## src/rtl/sc_pkg.sv

```systemverilog
// Shared types and sizing helpers for the stochastic-computing stages.
// Used by the bitstream source and the bitstream counter.
package sc_pkg;

  typedef enum logic [1:0] {
    IDLE = 2'd0,
    RUN  = 2'd1,
    HOLD = 2'd2
  } sc_state_t;

  localparam int SC_WIN_LEN = 256;

  // Bits needed to hold the value win_len itself.
  function automatic int sc_cnt_w(input int win_len);
    return $clog2(win_len + 1);
  endfunction

endpackage

```

## src/rtl/sc_win_counter.sv

```systemverilog
// Window sample counter with terminal-count flag.
// Wraps to zero on the sample that completes a window.
module sc_win_counter
  import sc_pkg::*;
#(
  parameter int N = SC_WIN_LEN,
  parameter int W = sc_cnt_w(N)
) (
  input  logic clk,
  input  logic rst_n,
  input  logic clr,
  input  logic inc,
  output logic tc
);

  localparam logic [W-1:0] LAST = W'(N - 1);

  logic [W-1:0] cnt;

  assign tc = (cnt == LAST);

  // Count accepted samples; clear has priority.
  always_ff @(posedge clk or negedge rst_n) begin
    if (!rst_n) begin
      cnt <= '0;
    end else if (clr) begin
      cnt <= '0;
    end else if (inc) begin
      cnt <= tc ? '0 : cnt + W'(1);
    end
  end

endmodule

```

## src/rtl/sc_bitstream_counter.sv

```systemverilog
// Stochastic bitstream decoder: counts ones over a window
// of accepted samples and hands the total off via valid/ready.
module sc_bitstream_counter
  import sc_pkg::*;
#(
  parameter int WIN_LEN = SC_WIN_LEN,
  parameter int CNT_W   = sc_cnt_w(WIN_LEN)
) (
  input  logic             clk,
  input  logic             rst_n,
  input  logic             start,
  input  logic             bit_in,
  input  logic             bit_vld,
  output logic             busy,
  output logic [CNT_W-1:0] count_out,
  output logic             out_valid,
  input  logic             out_ready
);

  sc_state_t        state;
  logic [CNT_W-1:0] acc;
  logic             take;
  logic             hshk;
  logic             go;
  logic             tc;

  assign take = (state == RUN) && bit_vld;
  assign hshk = (state == HOLD) && out_ready;
  assign go   = start && ((state == IDLE) || hshk);

  sc_win_counter #(
    .N (WIN_LEN),
    .W (CNT_W)
  ) u_win (
    .clk   (clk),
    .rst_n (rst_n),
    .clr   (go),
    .inc   (take),
    .tc    (tc)
  );

  // Window FSM, accumulator and registered outputs.
  always_ff @(posedge clk or negedge rst_n) begin
    if (!rst_n) begin
      state     <= IDLE;
      busy      <= 1'b0;
      out_valid <= 1'b0;
      count_out <= '0;
      acc       <= '0;
    end else begin
      unique case (state)
        IDLE: begin
          if (start) begin
            state <= RUN;
            busy  <= 1'b1;
            acc   <= '0;
          end
        end
        RUN: begin
          if (bit_vld) begin
            if (tc) begin
              count_out <= acc + CNT_W'(bit_in);
              out_valid <= 1'b1;
              busy      <= 1'b0;
              state     <= HOLD;
              acc       <= '0;
            end else begin
              acc <= acc + CNT_W'(bit_in);
            end
          end
        end
        HOLD: begin
          if (out_ready) begin
            out_valid <= 1'b0;
            if (start) begin
              state <= RUN;
              busy  <= 1'b1;
              acc   <= '0;
            end else begin
              state <= IDLE;
            end
          end
        end
        default: begin
          state     <= IDLE;
          busy      <= 1'b0;
          out_valid <= 1'b0;
        end
      endcase
    end
  end

endmodule

```

## config.mk

```make
export PLATFORM = ihp-sg13g2
export DESIGN_NAME = sc_bitstream_counter
export DESIGN_NICKNAME = d
export VERILOG_FILES = /design/src/rtl/sc_pkg.sv /design/src/rtl/sc_win_counter.sv /design/src/rtl/sc_bitstream_counter.sv
export SDC_FILE = /design/constraint.sdc
export NUM_CORES = 1
export LEC_CHECK = 0
export ABC_CLOCK_PERIOD_IN_PS = 1370
export BUFFER_PORTS_ARGS = -buffer_cell sg13g2_buf_2
export CAP_MARGIN = 40
export CORE_MARGIN = 22
export CORE_UTILIZATION = 50
export DETAILED_ROUTE_END_ITERATION = 16
export PLACE_DENSITY = 0.71
export SETUP_SLACK_MARGIN = 0.1
export SLEW_MARGIN = 20
export SYNTH_ARGS = -nofsm -noshare
export SYNTH_HDL_FRONTEND = slang
export SYNTH_SLANG_ARGS = --single-unit
export TNS_END_PERCENT = 100
```

## constraint.sdc

```tcl
create_clock -name clk -period 1.37 [get_ports clk]
set_input_delay 0 -clock clk [delete_from_list [all_inputs] [get_ports clk]]
set_output_delay 0 -clock clk [all_outputs]
set_load 0.05 [all_outputs]
```

---- Word level (Yosys, flattened, before mapping) ----
Index checks and enable logic that the tools add are counted.
word-level totals
  output and inout bits ................... 11
  bits in registers ....................... 31
operators by class
  eq/ne operators ......................... 7
  reduce and logical (&&, ||, !) cells .... 12
  bitwise operators ....................... 1
  add/sub/neg operators ................... 2
  multiplexer cells ....................... 23
operator list
  operator                                                          count
  9-bit 2-to-1 mux                                                  7
  9-bit case mux with 3 select lines                                1
  9-bit by 1-bit adder with 9-bit output                            1
  9-bit by 1-bit adder with 9-bit output (second input constant)    1
  9-bit by 8-bit == test with 1-bit output (second input constant)  1
  3-bit AND reduction                                               3
  1-bit 2-to-1 mux                                                  8
  2-bit 2-to-1 mux                                                  4
  4-bit AND reduction                                               2
  2-bit != test (second input constant)                             3
  1-bit case mux with 3 select lines                                2
  2-bit case mux with 3 select lines                                1
  1-bit logical AND                                                 3
  3-bit nonzero test                                                1
  2-bit by 1-bit == test with 1-bit output (second input constant)  1
  2-bit == test (second input constant)                             1
  2-bit logical NOT                                                 1
  2-bit by 1-bit != test with 1-bit output (second input constant)  1
  2-bit nonzero test                                                1
  1-bit logical OR                                                  1
  1-bit NOT                                                         1

---- Logic depth before layout (Yosys ltp) ----
Gate-level depths: netlist of run 1.
  word-level depth ........................ 5
  mapped depth ............................ 6

---- Modules after synthesis ----
From an unflattened synthesis of run 1, not the netlist that was laid out.
unflattened totals
  cells, all modules ...................... 161
  area total of the unflattened synthesis .. 2,797.8 um2
by module, submodules not included
  module                area an instance (um2)  cells each  sequential area each (um2)  times used
  sc_bitstream_counter  2,010.3                 117         1,077.8                     1
  sc_win_counter        787.4                   44          440.9                       1

---- Worst setup path after synthesis of run 1 ----
Ideal clock, no wire load.
  path type ............................... register to register
  from .................................... reg u_win.cnt[6]
  to ...................................... reg count_out[7]
  data arrival time ....................... 0.988 ns
  stages on the path, launching flop included .. 6
  data required time ...................... 1.248 ns
  setup time .............................. 0.122 ns
  setup slack ............................. 0.260 ns
  cell sequence ........................... dfrbpq_1 nand4_1 nor4_2 buf_8 nor2_2 a21oi_2
on the way
  cells in the longest elaborated chain, start to end .. 2
RTL lines
  what                                      line                        text
  from (decl)                               sc_win_counter.sv:18        logic [W-1:0] cnt;
  from (signal assigned)                    sc_win_counter.sv:29        cnt <= tc ? '0 : cnt + W'(1);
  9-bit by 8-bit == test with 1-bit output  sc_win_counter.sv:20        assign tc = (cnt == LAST);
  3-bit AND reduction (no source line)      --
  to (signal assigned)                      sc_bitstream_counter.sv:62  count_out <= acc + CNT_W'(bit_in);
  to (decl)                                 sc_bitstream_counter.sv:15  output logic [CNT_W-1:0] count_out,
No other way between the ends.
A chain may end at the register's enable or synchronous reset.

---- Final worst setup path of run 1 ----
  from .................................... reg acc[1]
  to ...................................... reg acc[6]
on the way
  cells in the longest elaborated chain, start to end .. 4
RTL lines
  what                                    line                        text
  from (decl)                             sc_bitstream_counter.sv:21  logic [CNT_W-1:0] acc;
  from (signal assigned)                  sc_bitstream_counter.sv:68  acc <= acc + CNT_W'(bit_in);
  9-bit by 1-bit adder with 9-bit output  sc_bitstream_counter.sv:68
  9-bit 2-to-1 mux                        sc_bitstream_counter.sv:61  if (tc) begin
  9-bit 2-to-1 mux                        sc_bitstream_counter.sv:60  if (bit_vld) begin
  9-bit case mux with 3 select lines      sc_bitstream_counter.sv:51  unique case (state)
No other way between the ends. The select of a mux whose other input is x is not followed.

==> results.sh, run 1 <==
export IMPL_first_global_vias=1279
export IMPL_netlist_top_cells_area="dfrbpq_1 (52%), nor2_1 (6.5%), xnor2_1 (6.5%)"
export IMPL_r2r_slack_ps=200
export IMPL_postPlaceCellArea_mm2=0.003081
export IMPL_antennaDiodeCount=0
export IMPL_synthCells=174
export IMPL_slew_limit_headroom_pct=89.13
export IMPL_design_core_area_mm2=0.005447
export IMPL_synth_common_cells="dfrbpq_1 (31), nor2_1 (26), nand2_1 (13), xnor2_1 (13), inv_1 (12)"
export IMPL_gr_total_overflow=0
export IMPL_worstPathArrival_ps=1260
export IMPL_clock_root_buffer="buf_4"
export IMPL_cpPeakStageDelay_ps=300
export IMPL_path_buf_inv=0
export IMPL_routed_via_density=6.200
export IMPL_synth_fp_nets=180
export IMPL_critPathKind="reg2reg"
export IMPL_ir_drop_mv=5.569
export IMPL_fmax_ghz=0.8521
export IMPL_hold_viol=0
export IMPL_yosysMostFrequentCell="dfrbpq_1"
export IMPL_dieWidth_um=120.2
export IMPL_drt_iter0_drc=95
export IMPL_start_util_pct=53.36
export IMPL_die_area_mm2=0.01446
export IMPL_yosys_cell_types_count=29
export IMPL_hold_slack_ps=23.56
export IMPL_slowest_stage="nand4_1"
export IMPL_die_h_um=120.2
export IMPL_synth_ff_type="dfrbpq_1"
export IMPL_wirelength_um=4779
export IMPL_cts_made_buffers=9
export IMPL_cts_tree="built"
export IMPL_pin_count=17
export IMPL_multi_input_area_mm2=0.001256
export IMPL_regArea_mm2=0.001519
export IMPL_rsz0062_at_grt="false"
export IMPL_tightest_slew_ps=272.6
export IMPL_yosys_warnings=1
export IMPL_final_util_pct=60.23
export IMPL_ant_nets=0
export IMPL_grt_usage_pct=4.760
export IMPL_crit_chain="nand4_1 -> nor3_1 -> or4_1 -> nand3_1"
export IMPL_cts_max_level=3
export IMPL_final_area_mm2=0.003280
export IMPL_hold_path_class="in2reg"
export IMPL_final_nets=217
export IMPL_drt_pre_antenna_iters=4
export IMPL_yosys_area_top_type="dfrbpq_1"
export IMPL_grt_max_degree=9
export IMPL_drive_gt1_share_pct=16.19
export IMPL_leakage_uw=0.1525
export IMPL_setup_viol=0
export IMPL_antenna_found_initial=0
export IMPL_yosysSeqAreaShare_pct=52.25
export IMPL_setup_tns_final_ps=0
export IMPL_dp_hpwl_um=3512
export IMPL_clockBufferDepth=2
export IMPL_grt_pass1_wl_um=7473
export IMPL_drv_cap=0
export IMPL_fin_crit_sh_pct=85.66
export IMPL_fillers=286
export IMPL_route_vias_total=1302
export IMPL_clk_pin_slew_ps=40
export IMPL_min_period_ps=1174
export IMPL_cp_start_kind="flip-flop"
export IMPL_cts_sinks=31
export IMPL_area_delta_synth_final_pct=12.86
export IMPL_routedWlPerCell_um=22.76
export IMPL_cp_data_required_time_ps=1460
export IMPL_syn_area_mm2=0.002907
export IMPL_postSynthAreaPerCell_um2=16.70
export IMPL_cp_top_family="simple AND/OR/NAND/NOR gates"
export IMPL_clock_skew_ps=5.454
export IMPL_drc=0
export IMPL_p_per_area_mw_per_mm2=645.6
export IMPL_status="completed"
export IMPL_yosysTopAreaCellShare_pct=52.25
export IMPL_gp_congestion=0.4719
export IMPL_drv_fanout=0
export IMPL_critical_path_max_fanout=7
export IMPL_clock_latency_ps=220
export IMPL_cp_end_kind="flip-flop"
export IMPL_portBuffers=16
export IMPL_ys_seq_elements=31
export IMPL_finalMaxSlewViolations=0
export IMPL_rows=19
export IMPL_taps=0
==> cells in the final DEF (no fill, tap or decap), types with 11 or more instances in the layout <==
cell type / n
buf_1: 13
buf_2: 18
nand4_1: 11
inv_1: 13
xnor2_1: 13
dfrbpq_1: 31
nand2_1: 13
nor2_1: 26
==> state kept, by name, summed over array words and instances (netlist names) <==
name,cells
acc,9
state,2
out_valid,1
busy,1
count_out,9
u_win.cnt,9
==> per-layer routing <==
metal   wire (um)  GRT usage [%]  up-vias
Metal1          -              -      694
Metal2       2531          12.85      574
Metal3       2073          6.951       34
Metal4        174              0        0
Metal5          0              0        -
==> worst reg2reg max path, stage delays in order (launching register included) <==
cell      delay [ps]
dfrbpq_1         260
nand4_1          300
nor3_1           260
or4_1            150
nand3_1           80
==> where the power goes <==
| group | internal [uW] | switching, uW |
|---|---|---|
| combinational | 96.0 | 120 |
| clock | 242 | 202 |
| sequential | 1380 | 78.3 |
==> per-stage QoR <==
| stage | total power [uW] | instances | setup WS [ps] |
|---|---|---|---|
| after floorplan | 1608 | 174 | 260.3 |
| after global placement | 1668 | 196 | 212.1 |
| after detailed placement | 1682 | 196 | 168.8 |
| after CTS | 2131 | 208 | 158.3 |
| after global routing | 2190 | 210 | 117.2 |
| final | 2118 | 210 | 196.5 |
==> logic make-up (layout without fill, tap and decap cells) <==
logic type      count (synthesis)  count (layout)  share of synthesized area [%]
simple gates                   86              86                          27.53
xor+xnor                       16              16                          7.990
flops                          31              31                          52.25
buf+inv                        20              56                          4.807
compound gates                 21              21                          7.423
==> layout make-up <==
cell class / count / area share, %
flip-flops and latches: 31 / 46.29
clock inverters: 1 / 0.1659
clock buffers: 9 / 3.982
multi-input cells: 123 / 38.27
inverters: 12 / 1.991
repair buffers: 34 / 9.292
==> path summary, 6_finish.rpt <==
check | from | to | cells after the start
setup reg to reg | acc[1] | acc[6] | 4
max in group asynchronous | rst_n | acc[3] | 2
min in group asynchronous | rst_n | acc[7] | 1
hold reg to reg | out_valid | out_valid | 2
hold / removal | bit_in | acc[0] | 3
setup / recovery | acc[1] | acc[6] | 4
==> repair_timing <==
| item | 4_1_cts | 5_1_grt |
|---|---|---|
| hold buffers | 2 | 0 |
| hold endpoints to repair | 2 | 0 |
| setup endpoints to repair | 0 | 12 |
| setup buffers | 0 | 2 |
| gates resized for setup | 0 | 1 |
(Power assumes the default switching activity.)
==> inputs of run 2 (changes only) <==
--- a/config.mk
+++ b/config.mk
@@ -11,7 +11,7 @@
 export CORE_MARGIN = 22
 export CORE_UTILIZATION = 50
 export DETAILED_ROUTE_END_ITERATION = 16
-export PLACE_DENSITY = 0.71
+export PLACE_DENSITY_LB_ADDON = 0.12
 export SETUP_SLACK_MARGIN = 0.1
 export SLEW_MARGIN = 20
 export SYNTH_ARGS = -nofsm -noshare
==> run 2 against run 1 <==
Net effect:
- utilization increased by 0.43 points
- routed wire length increased by 3.6%
- sequential cell count unchanged
- power increased by 0.69%
- cell area increased by 0.72%
- global-route usage increased by 0.42 points
- die area unchanged
- largest cell class unchanged
- largest power group unchanged
==> results.sh, run 2 (synthesis gave the netlist of run 1 again) <==
export IMPL_route_vias_total=1351
export IMPL_fin_crit_sh_pct=85.30
export IMPL_drc=0
export IMPL_clk_pin_slew_ps=40
export IMPL_status="completed"
export IMPL_final_area_mm2=0.003304
export IMPL_clock_root_buffer="buf_4"
export IMPL_grt_usage_pct=5.184
export IMPL_critical_path_max_fanout=7
export IMPL_wl_metal2_um=2673
export IMPL_wl_metal4_um=91
export IMPL_cts_tree="built"
export IMPL_clock_skew_ps=5.568
export IMPL_taps=0
export IMPL_worst_path_stages=5
export IMPL_wl_metal3_um=2188
export IMPL_grt_max_degree=9
export IMPL_dieWidth_um=120.2
export IMPL_hold_path_class="in2reg"
export IMPL_area_delta_synth_final_pct=13.67
export IMPL_slew_limit_headroom_pct=89.92
export IMPL_cp_data_required_time_ps=1460
export IMPL_hold_start="bit_in"
export IMPL_routedWlPerCell_um=23.25
export IMPL_r2r_end="acc[7]"
export IMPL_reg_largest_list="acc (9), count_out (9), u_win.cnt (9)"
export IMPL_drv_cap=0
export IMPL_crit_chain="nand4_1 -> or3_2 -> buf_1 -> nand3_1 -> a22oi_1"
export IMPL_portBuffers=16
export IMPL_rows=19
export IMPL_rsz0062_at_grt="false"
export IMPL_critPathKind="reg2reg"
export IMPL_multi_input_area_mm2=0.001252
export IMPL_worstPathArrival_ps=1260
export IMPL_first_global_vias=1324
export IMPL_setup_tns_final_ps=0
export IMPL_cp_top_family="simple AND/OR/NAND/NOR gates"
export IMPL_leakage_uw=0.1502
export IMPL_cpPeakStageDelay_ps=280
export IMPL_die_h_um=120.2
export IMPL_drive_gt1_share_pct=15.96
export IMPL_cts_sinks=31
export IMPL_finalMaxSlewViolations=0
export IMPL_cts_max_level=3
export IMPL_reg2reg_depth=5
export IMPL_cp_start_kind="flip-flop"
export IMPL_clockBufferDepth=2
export IMPL_antenna_found_initial=0
export IMPL_slowest_stage="or3_2"
export IMPL_layout_commonest_cell="dfrbpq_1"
export IMPL_tightest_slew_ps=252.7
export IMPL_dp_hpwl_um=3661
export IMPL_final_nets=220
export IMPL_p_per_area_mw_per_mm2=645.5
export IMPL_min_period_ps=1169
export IMPL_routed_via_density=6.343
export IMPL_ant_nets=0
export IMPL_path_buf_inv=1
export IMPL_grt_pass1_wl_um=8064
export IMPL_gp_congestion=0.4756
export IMPL_fmax_ghz=0.8557
export IMPL_hold_viol=0
export IMPL_wirelength_um=4952
export IMPL_start_util_pct=53.36
export IMPL_drv_fanout=0
export IMPL_cp_end_kind="flip-flop"
export IMPL_gr_total_overflow=0
export IMPL_reg2reg_from="u_win.cnt[6]"
export IMPL_die_area_mm2=0.01446
export IMPL_ir_drop_mv=5.381
export IMPL_cts_made_buffers=9
export IMPL_antennaDiodeCount=0
export IMPL_clock_latency_ps=220
export IMPL_setup_worst_path_end="acc[7]"
export IMPL_regArea_mm2=0.001519
export IMPL_cp_startpoint="u_win.cnt[6]"
export IMPL_drt_iter0_drc=158
export IMPL_fillers=281
export IMPL_postPlaceCellArea_mm2=0.003088
export IMPL_pin_count=17
export IMPL_design_core_area_mm2=0.005447
export IMPL_worstHoldPathCells=3
export IMPL_r2r_slack_ps=200
export IMPL_mostFrequentLayoutCells="dfrbpq_1 (31), nor2_1 (25), buf_2 (17), buf_1 (16)"
export IMPL_drt_pre_antenna_iters=4
export IMPL_setup_viol=0
run 2: final cells by class:
| class | count | area share (%) |
|---|---|---|
| timing repair buffer | 37 | 10.05 |
| clock inverter | 1 | 0.1647 |
| inverter | 12 | 1.977 |
| clock buffer | 9 | 3.954 |
| multi-input combinational | 123 | 37.89 |
| sequential | 31 | 45.96 |
run 2: worst min path at each step:
stage                     end  slack, ps
floorplan              acc[0]        100
global placement     state[1]        220
detailed placement  out_valid        220
CTS                    acc[0]         10
global route           acc[0]         10
finish                 acc[0]         20
run 2: worst reg2reg max path, stage by stage, from the launching register on:
cell	delay (ps)
dfrbpq_1	230
nand4_1	240
or3_2	280
buf_1	140
nand3_1	70
a22oi_1	80
run 2: what timing repair did:
item                                   CTS  global route
resized for setup                        0             1
setup buffers                            0             4
endpoints found under the hold margin    2             0
setup endpoints to repair                0            17
hold buffers                             2             0
run 2: metrics by stage:
step | util (%) | instances | power (uW) | hold slack [ps] | worst slack (ps)
floorplan | - | 174 | 1608 | 97.01 | 260.3
global placement | 56.70 | 197 | 1665 | 218.2 | 210.2
detailed placement | 56.70 | 197 | 1680 | 223.8 | 179.3
global route | 60.66 | 213 | 2222 | 13.68 | 100.6
finish | 60.66 | 213 | 2133 | 23.20 | 201.3
CTS | 59.79 | 209 | 2143 | 10.74 | 161.2
run 2: where the power goes:
| part | switching (uW) | internal, uW | total [uW] |
|---|---|---|---|
| registers | 77.2 | 1380 | 1460 |
| logic | 121 | 97.7 | 218 |
| clock network | 216 | 242 | 457 |
| total | 413 | 1720 | 2130 |
run 2: layer usage:
metal	track usage [%]	vias up	part of all wire (%)
Metal5	0	-	0
Metal4	0	0	1.8
Metal3	8.080	24	44
Metal2	13.32	625	54
Metal1	-	702	-
==> inputs of run 3 (changes only) <==
--- a/config.mk
+++ b/config.mk
@@ -9,7 +9,7 @@
 export BUFFER_PORTS_ARGS = -buffer_cell sg13g2_buf_2
 export CAP_MARGIN = 40
 export CORE_MARGIN = 22
-export CORE_UTILIZATION = 50
+export CORE_UTILIZATION = 55
 export DETAILED_ROUTE_END_ITERATION = 16
 export PLACE_DENSITY_LB_ADDON = 0.12
 export SETUP_SLACK_MARGIN = 0.1
==> run 3 against run 2 <==
Net effect:
- routed wire length decreased by 6.9%
- largest power group unchanged
- sequential share of layout area increased by 0.90 points
- cell area decreased by 1.9%
- largest cell class unchanged
- fmax decreased by 2.1%
- first-iteration DRC count decreased by 61%
- non-clock buffer count decreased by 5
==> results.sh, run 3 (synthesis gave the netlist of run 1 again) <==
export IMPL_power_frac_comb_pct=9.9
export IMPL_setup_viol=0
export IMPL_clock_latency_ps=220
export IMPL_post_cts_resized=0
export IMPL_setup_tns_final_ps=0
export IMPL_switching_share_pct=18.98
export IMPL_layout_commonest_cell="dfrbpq_1"
export IMPL_leakage_uw=0.1382
export IMPL_worstPathArrival_ps=1280
export IMPL_reg2reg_from="u_win.cnt[4]"
export IMPL_dieWidth_um=116.7
export IMPL_rows=19
export IMPL_die_h_um=116.7
export IMPL_drc=0
export IMPL_clockBufferDepth=2
export IMPL_hold_slack_ps=10.62
export IMPL_route_vias_total=1301
export IMPL_cts_tree="built"
export IMPL_p_int_uw=1716
export IMPL_taps=0
export IMPL_cts_max_level=3
export IMPL_slew_limit_headroom_pct=89.99
export IMPL_reg2reg_depth=5
export IMPL_fmax_ghz=0.8374
export IMPL_min_period_ps=1194
export IMPL_hold_start="out_ready"
export IMPL_worstHoldPathCells=4
export IMPL_min_to="state[1]"
export IMPL_gp_congestion=0.5014
export IMPL_grt_max_degree=9
export IMPL_cp_data_required_time_ps=1460
export IMPL_final_nets=215
export IMPL_clk_pin_slew_ps=40
export IMPL_cp_start_kind="flip-flop"
export IMPL_die_area_mm2=0.01362
export IMPL_grt_pass1_wl_um=7581
export IMPL_routed_via_density=6.255
export IMPL_rsz0062_at_grt="false"
export IMPL_first_global_vias=1280
export IMPL_area_delta_synth_final_pct=11.49
export IMPL_hold_viol=0
export IMPL_p_per_area_mw_per_mm2=653.8
export IMPL_drt_pre_antenna_iters=4
export IMPL_critical_path_max_fanout=7
export IMPL_gr_total_overflow=0
export IMPL_clock_root_buffer="buf_4"
export IMPL_cts_made_buffers=9
export IMPL_grt_usage_pct=4.967
export IMPL_start_util_pct=55.84
export IMPL_wirelength_um=4610
export IMPL_r2r_slack_ps=180
export IMPL_antenna_found_initial=0
export IMPL_tightest_slew_ps=251.0
export IMPL_fin_crit_sh_pct=87.16
export IMPL_dp_hpwl_um=3475
export IMPL_cts_sinks=31
export IMPL_hold_path_class="in2reg"
export IMPL_drt_iter0_drc=62
export IMPL_antennaDiodeCount=0
export IMPL_pin_count=17
export IMPL_critPathKind="reg2reg"
export IMPL_drv_cap=0
export IMPL_reg_largest_list="acc (9), count_out (9), u_win.cnt (9)"
export IMPL_finalMaxSlewViolations=0
export IMPL_mostFrequentLayoutCells="dfrbpq_1 (31), nor2_1 (26), buf_2 (17), buf_1 (14)"
export IMPL_status="completed"
export IMPL_drive_gt1_share_pct=14.90
export IMPL_cp_end_kind="flip-flop"
export IMPL_portBuffers=16
export IMPL_design_core_area_mm2=0.005206
export IMPL_ant_nets=0
export IMPL_p_seq_share_pct=68.9
export IMPL_p_clk_share_pct=21.1
export IMPL_ir_drop_mv=6.109
export IMPL_drv_fanout=0
export IMPL_clock_skew_ps=2.833
export IMPL_p_sw_uw=402.1
export IMPL_routedWlPerCell_um=22.16
export IMPL_r2r_end="acc[2]"
==> run 3: cell type report <==
cell class / count / area, um2
Sequential cell: 31 / 1519
Multi-Input combinational cell: 123 / 1248
Clock inverter: 1 / 5.443
Inverter: 12 / 65.32
Timing Repair Buffer: 32 / 272.2
Clock buffer: 9 / 130.6
Fill cell: 268 / 1965
==> run 3: power groups by stage <==
stage	registers, uW	clock network (uW)	logic [uW]
4_1_cts	1460	459	212
3_5_place_dp	1470	0	206
6_report	1460	447	211
3_3_place_gp	1460	0	203
5_1_grt	1470	500	239
2_1_floorplan	1460	0	152
==> run 3: repair_timing <==
item / in CTS / in global routing
setup buffers: 0 / 0
hold buffers: 1 / 0
endpoints found under the setup margin: 0 / 0
hold endpoints to repair: 1 / 0
==> run 3: worst max-delay path by stage <==
stage / startpoint / to / slack, ps
after detailed placement: u_win.cnt[6] / count_out[4] / 210
after floorplan: u_win.cnt[6] / count_out[7] / 260
after CTS: u_win.cnt[6] / count_out[4] / 190
final: u_win.cnt[4] / acc[2] / 180
after global placement: u_win.cnt[0] / acc[4] / 240
after global routing: acc[1] / acc[8] / 110
==> run 3: routing by layer <==
layer / up-vias / routed length, um / GRT usage (%)
Metal1: 693 / - / -
Metal3: 24 / 2122 / 7.912
Metal2: 584 / 2327 / 12.55
Metal4: 0 / 160 / 0
Metal5: - / 0 / 0
==> run 3: stage by stage <==
step	utilization (%)	instance area (um2)	setup WS (ps)	total power, uW	cells
5_1_grt	62.25	3241	109.8	2210	208
3_5_place_dp	59.32	3088	206.2	1677	197
2_1_floorplan	-	2907	260.3	1608	174
6_report	62.25	3241	175.9	2119	208
4_1_cts	62.25	3241	194.7	2128	208
3_3_place_gp	59.32	3088	235.9	1667	197
==> run 3: worst max-delay path, cell delays in order, from the launching register on <==
cell      delay, ps
dfrbpq_1        230
nand4_1         240
or3_2           280
buf_1           150
nand4_1          80
nand3_1          90
